===== src/rtl/cpu_mem_pkg.sv =====
// Shared definitions for the CPU memory system: bus widths, well-known
// register addresses and the OAM DMA sequencer state encoding.
package cpu_mem_pkg;

    // CPU bus geometry, shared with the address decoder.
    localparam int unsigned CPU_ADDR_W = 16;
    localparam int unsigned CPU_DATA_W = 8;

    // Register addresses used by the sprite DMA path.
    localparam logic [CPU_ADDR_W-1:0] ADDR_OAMDMA  = 16'h4014;
    localparam logic [CPU_ADDR_W-1:0] ADDR_OAMDATA = 16'h2004;

    // OAM DMA sequencer states.
    typedef enum logic [2:0] {
        StIdle,
        StHalt,
        StAlign,
        StRead,
        StWrite
    } dma_state_e;

endpackage


===== src/rtl/oam_dma_ctrl.sv =====
// Sprite OAM DMA sequencer.
// Snoops CPU writes for the trigger address, halts the CPU, then copies
// XFER_LEN bytes from page {page,00..} to the OAM data port as alternating
// read/write cycles aligned to the get/put parity.
//
// Ports:
//   clk_i        system clock
//   rst_i        synchronous active-high reset
//   cpu_addr_i   snooped CPU address bus
//   cpu_wdata_i  snooped CPU write data (latched as source page)
//   cpu_we_i     CPU write strobe
//   mem_rdata_i  decoded memory read data, valid while dma_re_o is high
//   cpu_halt_o   stall request to the CPU
//   bus_own_o    bus mux select: 1 = DMA drives the bus
//   dma_addr_o   DMA address (source during reads, OAM port during writes)
//   dma_re_o     DMA read strobe
//   dma_we_o     DMA write strobe
//   dma_wdata_o  DMA write data (qualified by dma_we_o)
//   dma_busy_o   transfer in progress
module oam_dma_ctrl
    import cpu_mem_pkg::*;
#(
    parameter logic [CPU_ADDR_W-1:0] TRIG_ADDR = ADDR_OAMDMA,
    parameter logic [CPU_ADDR_W-1:0] OAM_PORT  = ADDR_OAMDATA,
    parameter int unsigned           XFER_LEN  = 256
) (
    input  logic                  clk_i,
    input  logic                  rst_i,
    input  logic [CPU_ADDR_W-1:0] cpu_addr_i,
    input  logic [CPU_DATA_W-1:0] cpu_wdata_i,
    input  logic                  cpu_we_i,
    input  logic [CPU_DATA_W-1:0] mem_rdata_i,
    output logic                  cpu_halt_o,
    output logic                  bus_own_o,
    output logic [CPU_ADDR_W-1:0] dma_addr_o,
    output logic                  dma_re_o,
    output logic                  dma_we_o,
    output logic [CPU_DATA_W-1:0] dma_wdata_o,
    output logic                  dma_busy_o
);

    localparam int unsigned        IDX_W    = $clog2(XFER_LEN);
    localparam logic [IDX_W-1:0]   LAST_IDX = IDX_W'(XFER_LEN - 1);
    localparam int unsigned        PAGE_W   = CPU_ADDR_W - 8;

    dma_state_e              state_q, state_d;
    logic [IDX_W-1:0]        idx_q, idx_d;
    logic [PAGE_W-1:0]       page_q, page_d;
    logic [CPU_DATA_W-1:0]   data_q, data_d;
    logic                    parity_q;   // 0 = get cycle, 1 = put cycle

    logic                    trig;
    logic [CPU_ADDR_W-1:0]   rd_addr;

    assign trig = cpu_we_i && (cpu_addr_i == TRIG_ADDR);

    // Index is zero-extended into the low byte; it never carries into page.
    assign rd_addr = {page_q, 8'h00} | {{(CPU_ADDR_W-IDX_W){1'b0}}, idx_q};

    always_ff @(posedge clk_i) begin
        if (rst_i) begin
            state_q  <= StIdle;
            idx_q    <= '0;
            page_q   <= '0;
            data_q   <= '0;
            parity_q <= 1'b0;
        end else begin
            state_q  <= state_d;
            idx_q    <= idx_d;
            page_q   <= page_d;
            data_q   <= data_d;
            parity_q <= ~parity_q;
        end
    end

    always_comb begin
        state_d = state_q;
        idx_d   = idx_q;
        page_d  = page_q;
        data_d  = data_q;
        unique case (state_q)
            StIdle: begin
                if (trig) begin
                    page_d  = cpu_wdata_i;
                    state_d = StHalt;
                end
            end
            StHalt: begin
                // Next cycle is a get cycle when the current one is a put.
                state_d = parity_q ? StRead : StAlign;
            end
            StAlign: begin
                state_d = StRead;
            end
            StRead: begin
                data_d  = mem_rdata_i;
                state_d = StWrite;
            end
            StWrite: begin
                if (idx_q == LAST_IDX) begin
                    idx_d   = '0;
                    state_d = StIdle;
                end else begin
                    idx_d   = idx_q + 1'b1;
                    state_d = StRead;
                end
            end
            default: begin
                state_d = StIdle;
            end
        endcase
    end

    // Outputs decode registered state only; no path from cpu_* inputs.
    always_comb begin
        cpu_halt_o = 1'b0;
        bus_own_o  = 1'b0;
        dma_re_o   = 1'b0;
        dma_we_o   = 1'b0;
        dma_busy_o = 1'b0;
        dma_addr_o = '0;
        unique case (state_q)
            StIdle: begin
            end
            StHalt, StAlign: begin
                cpu_halt_o = 1'b1;
                dma_busy_o = 1'b1;
            end
            StRead: begin
                cpu_halt_o = 1'b1;
                dma_busy_o = 1'b1;
                bus_own_o  = 1'b1;
                dma_re_o   = 1'b1;
                dma_addr_o = rd_addr;
            end
            StWrite: begin
                cpu_halt_o = 1'b1;
                dma_busy_o = 1'b1;
                bus_own_o  = 1'b1;
                dma_we_o   = 1'b1;
                dma_addr_o = OAM_PORT;
            end
            default: begin
            end
        endcase
    end

    assign dma_wdata_o = data_q;

endmodule


===== config.mk =====
export PLATFORM = ihp-sg13g2
export DESIGN_NAME = oam_dma_ctrl
export DESIGN_NICKNAME = d
export VERILOG_FILES = /design/src/rtl/cpu_mem_pkg.sv /design/src/rtl/oam_dma_ctrl.sv
export SDC_FILE = /design/constraint.sdc
export NUM_CORES = 1
export LEC_CHECK = 0
export BUFFER_PORTS_ARGS = -buffer_cell sg13g2_buf_2
export CORE_MARGIN = 17
export CORE_UTILIZATION = 54
export DETAILED_ROUTE_END_ITERATION = 6
export GPL_TIMING_DRIVEN = 0
export PLACE_DENSITY = 0.87
export SLEW_MARGIN = 20
export SYNTH_ARGS = -nofsm -noshare
export SYNTH_HDL_FRONTEND = slang
export SYNTH_SLANG_ARGS = --single-unit

===== constraint.sdc =====
create_clock -name clk_i -period 2.4 [get_ports clk_i]
set_clock_uncertainty 0.1 [all_clocks]
set_input_delay 0.48 -clock clk_i [delete_from_list [all_inputs] [get_ports clk_i]]
set_output_delay 0.48 -clock clk_i [all_outputs]
set_load 0.005 [all_outputs]

==> results of run 1 <==
[sequential cells by signal (all words and copies together) (netlist names)]
register,cells
dma_wdata_o,8
parity_q,1
idx_q,8
page_q,8
state_q,3
[metrics by stage]
stage | area (um2) | power, W | hold slack, ps | utilization (%)
2_1_floorplan | 2940 | 0.000654 | 133 | -
3_3_place_gp | 3510 | 0.000673 | 143 | 72.6
3_5_place_dp | 3570 | 0.000676 | 157 | 73.9
4_1_cts | 3650 | 0.000842 | 176 | 75.4
5_1_grt | 3650 | 0.000864 | 195 | 75.4
6_report | 3650 | 0.000838 | 177 | 75.4
[worst paths after layout]
| path | from | to | slack [ps] | cells past startpoint |
|---|---|---|---|---|
| hold / removal | parity_q | parity_q | 180 | 1 |
| setup / recovery | state_q[1] | dma_addr_o[8] | 440 | 8 |
| setup reg to reg | state_q[1] | dma_wdata_o[6] | 1240 | 7 |
| hold reg to reg | parity_q | parity_q | 180 | 1 |
[cell usage after synthesis]
| cell type | number |
|---|---|
| sg13g2_nand2_1 | 18 |
| sg13g2_nor3_1 | 1 |
| sg13g2_nand2b_1 | 1 |
| sg13g2_nand3_1 | 4 |
| sg13g2_and2_1 | 16 |
| sg13g2_buf_1 | 6 |
| sg13g2_and3_1 | 2 |
| sg13g2_xnor2_1 | 2 |
| sg13g2_or2_1 | 1 |
| sg13g2_tiehi | 1 |
| sg13g2_nor4_2 | 1 |
| sg13g2_a21oi_1 | 11 |
| sg13g2_a21o_1 | 3 |
| sg13g2_and2_2 | 1 |
| sg13g2_buf_8 | 1 |
| sg13g2_inv_4 | 1 |
| sg13g2_dfrbpq_1 | 28 |
| sg13g2_and4_1 | 3 |
| sg13g2_nand4_1 | 5 |
| sg13g2_buf_2 | 5 |
| sg13g2_nor2_2 | 1 |
| sg13g2_and4_2 | 1 |
| sg13g2_nor2b_1 | 20 |
| sg13g2_xor2_1 | 8 |
| sg13g2_nor3_2 | 1 |
| sg13g2_mux2_1 | 8 |
| sg13g2_nor2_1 | 12 |
| sg13g2_inv_1 | 2 |
[worst max-delay path, cell delays in order (launching register included)]
cell and delay (ps):
sg13g2_dfrbpq_1 240, sg13g2_nand3_1 110, sg13g2_buf_2 110, sg13g2_buf_1 170, sg13g2_inv_4 80, sg13g2_buf_2 100
sg13g2_buf_1 160, sg13g2_and2_1 130, sg13g2_buf_2 80
[per-layer routing]
layer / track usage [%] / vias to the layer above / wire [um]
Metal5: 0 / - / 0
Metal4: 0 / 0 / 91
Metal3: 12.3 / 23 / 2620
Metal2: 16.0 / 540 / 2610
Metal1: - / 735 / -
[cells by family (layout without fill, tap and decap cells)]
logic type,after synthesis,count (layout)
other cells,1,28
xor+xnor,10,10
buf+inv,15,91
simple gates,88,88
flops,28,28
compound gates,14,14
mux,8,8
[layout make-up]
| class | instances | area [um2] |
|---|---|---|
| multi-input cells | 120 | 1240 |
| plain buffers | 12 | 112 |
| tie cells | 28 | 203 |
| repair buffers | 71 | 628 |
| inverters | 3 | 21.8 |
| fillers | 240 | 1190 |
| clock buffers | 5 | 72.6 |
| flip-flops and latches | 28 | 1370 |
[power breakdown]
group | switching [W] | internal [W]
Clock | 0.0000928 | 0.0000771
Sequential | 0.000000423 | 0.000629
Combinational | 0.0000175 | 0.0000206
[placed cells by master, fill, tap and decap left out, types with 2 or more instances in the layout]
master           Yosys  layout
sg13g2_buf_2         5      67
sg13g2_inv_1         2       2
sg13g2_xor2_1        8       8
sg13g2_buf_4         0       5
sg13g2_nand4_1       5       5
sg13g2_tiehi         1      28
sg13g2_a21o_1        3       3
sg13g2_and3_1        2       2
sg13g2_nor2_1       12      12
sg13g2_nor2b_1      20      20
sg13g2_dfrbpq_1     28      28
sg13g2_nand2_1      18      18
sg13g2_xnor2_1       2       2
sg13g2_mux2_1        8       8
sg13g2_a21oi_1      11      11
sg13g2_nand3_1       4       4
sg13g2_and2_1       16      16
sg13g2_and4_1        3       3
sg13g2_buf_1         6      15
==> flow_summary.yaml, run 1 <==
layout:
  area_growth_syn_to_layout_pct: 32.6
  drive_above_1_share_pct: 29.6
  nNetsFinal: 304
  diodes: 0
  fin_cells: 267
route:
  routed_wire_length_per_instance_um: 20.0
  routed-via-count: 1298
  drt_pass1_iterations: 4
  viasPerCell: 4.86
  wl_mm: 5.33
  drtAntennaViolNets: 0
  post-route-drc-count: 0
  first_iter_violations: 63
clock_tree:
  cts_tree: "built"
  tritoncts_buffers: 5
  htree_num_levels: 2
  clockRootBuffer: "sg13g2_buf_4"
  worstSkewPairLatency_ps: 190
  clock-sinks: 28
  post_cts.repair.setup_buffers: 0
  post_cts_resize_count: 0
  worst_setup_hold_path_clk_slew_ps: 50
  hold_buffer_count_at_cts: 0
  clockBufferDepth: 2
logic_synthesis:
  compound_gate_portion_of_the_synthesized_area_pct: 5.02
  mux_cell_area_share_after_synthesis_pct: 5.28
  netlist-cell-type-count: 28
  yosysTopAreaCellShare_pct: 49.9
  simple_gate_area_share_of_the_yosys_netlist_pct: 29.4
  synth_area_leader_cell: "sg13g2_dfrbpq_1"
  synth.ff_latch_count: 28
  synth-seq-area-share_pct: 49.9
  synthCells: 164
  synth.yosys.warnings: 1
  synth_comb_area_leader: "simple AND/OR/NAND/NOR gates"
  yosys-top-cells-area: "sg13g2_dfrbpq_1, sg13g2_nor2b_1, sg13g2_and2_1, sg13g2_mux2_1, sg13g2_nand2_1"
  netlist_area_um2: 2750
  post_synth_xor_area_fraction_pct: 5.28
  syn-mean-instance-area_um2: 16.8
floorplan:
  effective_utilization_at_floorplan_pct: 56.9
  num_tap_cells: 0
  overall_die_area_um2: 11100
  placement_rows: 18
  die_width_um: 105
  fp.dieH_um: 105
  core_um2: 4830
  boundaryPins: 64
sta:
  timing.final.hold_violations: 0
  layout_setup_ws_ps: 440
  maxSlewViolCount: 0
  clock.fmax_ghz: 0.510
  fanout_violations: 0
  layout_worst_path_cycle_share_pct: 81.7
  fin_tns_setup_ps: 0
  timing_worst_slew_pin_value_ps: 212
  post-route-min-period_ps: 1960
  setup_viol_count_final: 0
  unrepaired_setup_endpoints_after_global_routing: "no"
  max-slew-margin-rel_pct: 91.6
pwr:
  ir_drop_worst_vdd_mv: 2.01
  power_density_nw_per_um2: 230
  leakagePower_nw: 91.5
setup_path:
  worst-endpoint-required_ps: 1820
  worstSetupPathType: "reg2out"
  timing.critical_path.arrival_ps: 1380
  path_max_fanout: 8
  setup.worst_path.end_class: "output pin"
  worst_setup_path_start_kind: "register"
place:
  gp_routability_congestion: 0.586
  place.detailed.instances: 262
  dpl_worst_slack_ps: 640
  port_buffers: 62
  dpl.hpwl_mm: 4.45
global_routing:
  globalRouteOverflowTotal: 0
  global_route_wire_length_before_repair_mm: 8.41
  vias_in_the_first_global_route: 1379
  maximum_number_of_pins_on_one_net_before_global_route_repair: 9
  antenna_found_initial: 0
  track_usage_pct: 6.98
hold_path:
  classification_of_the_worst_slack_hold_path: "reg2reg"
flow_run:
  cap_violations: 0
outcome:
  status: "finished clean"
Power figures use the tool's default switching activity.
==> run 2: changes to the inputs <==
- CORE_UTILIZATION: 54 -> 45
- PLACE_DENSITY: 0.87 -> 0.77
- clock period: 2.4 -> 1.8 ns (I/O delays scaled with it)
==> flow_summary.yaml, run 2 (synthesized netlist as in run 1, its figures left out) <==
outcome:
  status: "finished clean"
global_routing:
  maximum_number_of_pins_on_one_net_before_global_route_repair: 9
  vias_in_the_first_global_route: 1282
  track_usage_pct: 5.79
  global_route_wire_length_before_repair_mm: 8.11
  groute.layer.metal4.usage_pct: 0
  gr-max-usage-layer: "Metal2"
  globalRouteOverflowTotal: 0
  grtUsagemetal2_pct: 15.1
  grt.metal3_usage_pct: 8.82
  antenna_found_initial: 0
setup_path:
  worst_setup_path_start_kind: "register"
  timing.critical_path.mode_cell: "sg13g2_buf_2"
  timing.critical_path.cells: "inv_1, nand3_1, buf_2, buf_2, inv_4, buf_2, buf_2, a21o_1, buf_2"
  worst_r2r_startpoint: "state_q[2]"
  largest_incremental_delay_on_the_critical_path_ps: 200
  worst_path_dominant_cell_family: "buffers and inverters"
  timing.critical_path.arrival_ps: 1230
  worst-r2r-setup-slack_ps: 600
  worst-endpoint-required_ps: 1340
  worstSetupPathType: "reg2out"
  ff2ff_path_depth: 9
  reg_to_reg_critical_path_endpoint: "dma_wdata_o[7]"
  critPathCapture: "dma_addr_o[13]"
  setup.worst_path.end_class: "output pin"
  critPathLaunch: "state_q[2]"
  levels_on_crit_path: 9
  slowest_cell_on_crit_path: "sg13g2_dfrbpq_1"
  path_max_fanout: 8
  cp_num_buf_inv: 7
flow_run:
  cap_violations: 0
place:
  place.detailed.instances: 262
  port_buffers: 62
  gp_routability_congestion: 0.536
  dpl.hpwl_mm: 4.38
sta:
  setup_viol_count_final: 0
  hold_slack_ps: 172
  timing_worst_slew_pin_value_ps: 157
  unrepaired_setup_endpoints_after_global_routing: "no"
  timing.final.hold_violations: 0
  post-route-min-period_ps: 1690
  fin_tns_setup_ps: 0
  max-slew-margin-rel_pct: 93.8
  fanout_violations: 0
  maxSlewViolCount: 0
  clock.fmax_ghz: 0.591
  layout_worst_path_cycle_share_pct: 94.0
pwr:
  leakagePower_nw: 151
  p_total_w: 0.00111
  ir_drop_worst_vdd_mv: 2.78
  power_density_nw_per_um2: 305
clock_tree:
  htree_num_levels: 2
  clock-sinks: 28
  cts_tree: "built"
  tritoncts_buffers: 5
  post_cts.repair.setup_buffers: 0
  worst_setup_hold_path_clk_slew_ps: 50
  clockRootBuffer: "sg13g2_buf_4"
  hold_buffer_count_at_cts: 0
  clockBufferDepth: 2
  worstSkewPairLatency_ps: 190
  post_cts_resize_count: 2
layout:
  fin_cells: 267
  drive_above_1_share_pct: 31.5
  diodes: 0
  area_growth_syn_to_layout_pct: 32.9
  most-common-layout-cells: "sg13g2_buf_2, sg13g2_tiehi, sg13g2_dfrbpq_1, sg13g2_nor2b_1, sg13g2_nand2_1"
  layout.cells.most_common: "sg13g2_buf_2"
  nNetsFinal: 304
route:
  viasPerCell: 4.67
  routed-via-count: 1248
  routed_wire_length_per_instance_um: 19.7
  post-route-drc-count: 0
  drtAntennaViolNets: 0
  first_iter_violations: 46
  wl_mm: 5.27
  drt_pass1_iterations: 4
floorplan:
  fp.dieH_um: 112
  core_um2: 5880
  placement_rows: 20
  num_tap_cells: 0
  boundaryPins: 64
  effective_utilization_at_floorplan_pct: 46.8
  overall_die_area_um2: 12600
  die_width_um: 112
hold_path:
  holdPathStages: 1
  classification_of_the_worst_slack_hold_path: "reg2reg"
run 2: cell types whose count changed in the layout (fill, tap and decap cells not counted):
cell	change
sg13g2_buf_2	+3
sg13g2_buf_1	-3
sg13g2_dfrbpq_2	+2
sg13g2_dfrbpq_1	-2
run 2: layout make-up:
type	instances	area [um2]
inverter	3	21.8
timing repair buffer	71	633
clock buffer	5	72.6
sequential	28	1380
fill	347	2220
tie	28	203
multi-input combinational	120	1240
buffer	12	112
run 2: worst min path at each step:
stage	slack (ps)	endpoint	start
final	170	parity_q	parity_q
after global routing	200	parity_q	parity_q
after CTS	180	parity_q	parity_q
after detailed placement	160	parity_q	parity_q
after global placement	150	parity_q	parity_q
after floorplan	130	parity_q	parity_q
run 2: worst reg2reg max path: stages (launching register included):
cell             delay [ps]
sg13g2_dfrbpq_1         200
sg13g2_inv_1             50
sg13g2_nand3_1           90
sg13g2_buf_2            100
sg13g2_buf_2            130
sg13g2_inv_4             60
sg13g2_buf_2            100
sg13g2_buf_2            120
sg13g2_nand2_1           70
sg13g2_a21oi_1           60
run 2: metal layers:
layer,vias to the layer above,routed length (um)
Metal4,0,18
Metal3,7,2250
Metal5,-,0
Metal2,507,3000
Metal1,734,-
run 2: stage by stage:
stage / util [%] / setup slack [ps] / area (um2)
after floorplan: - / 578 / 2940
after global placement: 59.7 / 448 / 3510
after detailed placement: 60.8 / 170 / 3570
after CTS: 62.1 / 13.9 / 3650
after global routing: 62.2 / 3.63 / 3650
final: 62.2 / 108 / 3650
run 2: power breakdown:
part	switching [W]	internal, W
combinational	0.0000229	0.0000274
clock	0.000121	0.000103
sequential	0.000000460	0.000839
==> run 3: changes to the inputs <==
- ABC_AREA: not set -> 1
==> flow_summary.yaml, run 3 <==
hold_path:
  classification_of_the_worst_slack_hold_path: "reg2reg"
clock_tree:
  clockRootBuffer: "sg13g2_buf_4"
  htree_num_levels: 2
  worst_setup_hold_path_clk_slew_ps: 50
  clockBufferDepth: 2
  hold_buffer_count_at_cts: 0
  clock-sinks: 28
  cts_tree: "built"
  tritoncts_buffers: 5
  worstSkewPairLatency_ps: 200
sta:
  timing_worst_slew_pin_value_ps: 259
  timing.final.hold_violations: 0
  post-route-min-period_ps: 1660
  unrepaired_setup_endpoints_after_global_routing: "no"
  maxSlewViolCount: 0
  hold_slack_ps: 164
  setup_viol_count_final: 0
  fin_tns_setup_ps: 0
  clock.fmax_ghz: 0.602
  max-slew-margin-rel_pct: 89.7
  fanout_violations: 0
  layout_worst_path_cycle_share_pct: 92.3
pwr:
  power_density_nw_per_um2: 319
  clkPwrFrac_pct: 19.2
  leakagePower_nw: 157
  internal-power_w: 0.00101
  comb_power_share_pct: 9.2
  pwr-share-seq_pct: 71.6
  fraction_of_power_spent_switching_nets_pct: 16.0
  power_switching_w: 0.000191
  ir_drop_worst_vdd_mv: 4.20
route:
  viasPerCell: 4.57
  routed_wire_length_per_instance_um: 17.8
  post-route-drc-count: 0
  first_iter_violations: 23
  routed-via-count: 1402
  drt_pass1_iterations: 3
  drtAntennaViolNets: 0
  wl_mm: 5.48
global_routing:
  globalRouteOverflowTotal: 0
  track_usage_pct: 6.15
  maximum_number_of_pins_on_one_net_before_global_route_repair: 9
  global_route_wire_length_before_repair_mm: 8.70
  vias_in_the_first_global_route: 1488
  antenna_found_initial: 0
logic_synthesis:
  yosys-top-cells-area: "sg13g2_dfrbpq_1, sg13g2_nor2_1, sg13g2_inv_1, sg13g2_nand2_1, sg13g2_nor2b_2"
  synthFlopType: "sg13g2_dfrbpq_1"
  synthCells: 201
  synth-seq-area-share_pct: 48.8
  yosysTopAreaCellShare_pct: 48.8
  synthMostInstantiatedCell: "sg13g2_inv_1"
  netlist_area_um2: 2810
  synth_area_leader_cell: "sg13g2_dfrbpq_1"
  synth.yosys.warnings: 1
  netlist-cell-type-count: 24
  synth.ff_latch_count: 28
  syn-mean-instance-area_um2: 14.0
  synthTopCellsByCount: "sg13g2_inv_1, sg13g2_dfrbpq_1, sg13g2_nor2_1, sg13g2_nand2_1"
layout:
  diodes: 0
  layout.cells.most_common: "sg13g2_buf_2"
  most-common-layout-cells: "sg13g2_buf_2, sg13g2_inv_1, sg13g2_nor2_1, sg13g2_dfrbpq_1, sg13g2_tiehi"
  area_growth_syn_to_layout_pct: 33.4
  nNetsFinal: 344
  finished_layout_cell_area_um2: 3750
  drive_above_1_share_pct: 34.2
setup_path:
  worst_setup_path_start_kind: "register"
  path_max_fanout: 8
  worst-endpoint-required_ps: 1340
  worstSetupPathType: "reg2out"
  timing.critical_path.arrival_ps: 1200
  setup.worst_path.end_class: "output pin"
floorplan:
  placement_rows: 20
  die_width_um: 113
  fp.dieH_um: 113
  effective_utilization_at_floorplan_pct: 47.3
  core_um2: 5950
  num_tap_cells: 0
  boundaryPins: 64
  overall_die_area_um2: 12800
place:
  gp_routability_congestion: 0.562
  dpl.hpwl_mm: 4.56
  placed_cell_area_um2: 3650
  port_buffers: 63
outcome:
  status: "finished clean"
flow_run:
  cap_violations: 0
==> run 3: cell count changes after synthesis, sizes merged, moves of 7 or more <==
cell	change
and2	-17
inv	+37
mux2	-8
nand2	+13
nand3	+8
nor2	+21
nor2b	-7
o21ai	+11
xor2	-8
==> run 3: power groups by stage <==
stage               clock, W  combinational [W]  sequential, W
finish              0.000230           0.000110       0.000857
global route        0.000259           0.000124       0.000856
CTS                 0.000236           0.000108       0.000856
detailed placement         0           0.000108       0.000869
global placement           0           0.000101       0.000868
floorplan                  0          0.0000549       0.000868
==> run 3: through the flow <==
stage	utilization (%)	setup WS [ps]	power, W	std cells
2_1_floorplan	-	653	0.000923	228
3_3_place_gp	60.2	371	0.000969	291
3_5_place_dp	61.3	143	0.000976	300
4_1_cts	62.5	30.0	0.00120	305
5_1_grt	63.0	8.52	0.00124	307
6_report	63.0	138	0.00120	307
==> run 3: worst max-delay path, cell delays in order, from the launching register on <==
cell             delay [ps]
sg13g2_dfrbpq_1         210
sg13g2_nand2_1           70
sg13g2_nor2_2            90
sg13g2_buf_8            100
sg13g2_inv_2             40
sg13g2_buf_2            110
sg13g2_buf_2            110
sg13g2_buf_2            110
sg13g2_nor2_1            70
sg13g2_buf_2             90
==> run 3: logic make-up after synthesis <==
| logic type | Yosys count | synth area share (%) |
|---|---|---|
| AND/OR/NAND/NOR | 101 | 31.8 |
| buffers and inverters | 47 | 11.3 |
| flip-flops | 28 | 48.8 |
| AO/OA/AOI/OAI | 24 | 7.87 |
| other | 1 | 0.258 |
==> run 3: what timing repair did <==
action | in CTS | in global routing
pin swaps | 0 | 1
gates resized for setup | 2 | 3
setup buffers | 0 | 2
endpoints found under the setup margin | 8 | 8
==> run 3: final timing paths <==
| kind | slack (ps) | end | from | cells past startpoint |
|---|---|---|---|---|
| setup / recovery | 140 | dma_addr_o[10] | state_q[0] | 9 |
| hold reg to reg | 160 | parity_q | parity_q | 1 |
| setup reg to reg | 660 | page_q[6] | state_q[1] | 7 |
| hold / removal | 160 | parity_q | parity_q | 1 |
==> run 3: area by class of cell <==
cell class / instances / area, um2
fill: 323 / 2200
clock buffer: 5 / 72.6
buffer: 7 / 85.3
multi-input combinational: 125 / 1120
tie: 28 / 203
sequential: 28 / 1370
timing repair buffer: 74 / 671
inverter: 40 / 232
==> run 3: per-layer routing <==
layer	global-route usage, %	part of all wire (%)	wire length [um]	up-vias
Metal5	0	0	0	-
Metal4	0	0.13	7	0
Metal3	10.0	46	2500	2
Metal2	15.2	54	2970	584
Metal1	-	-	-	816
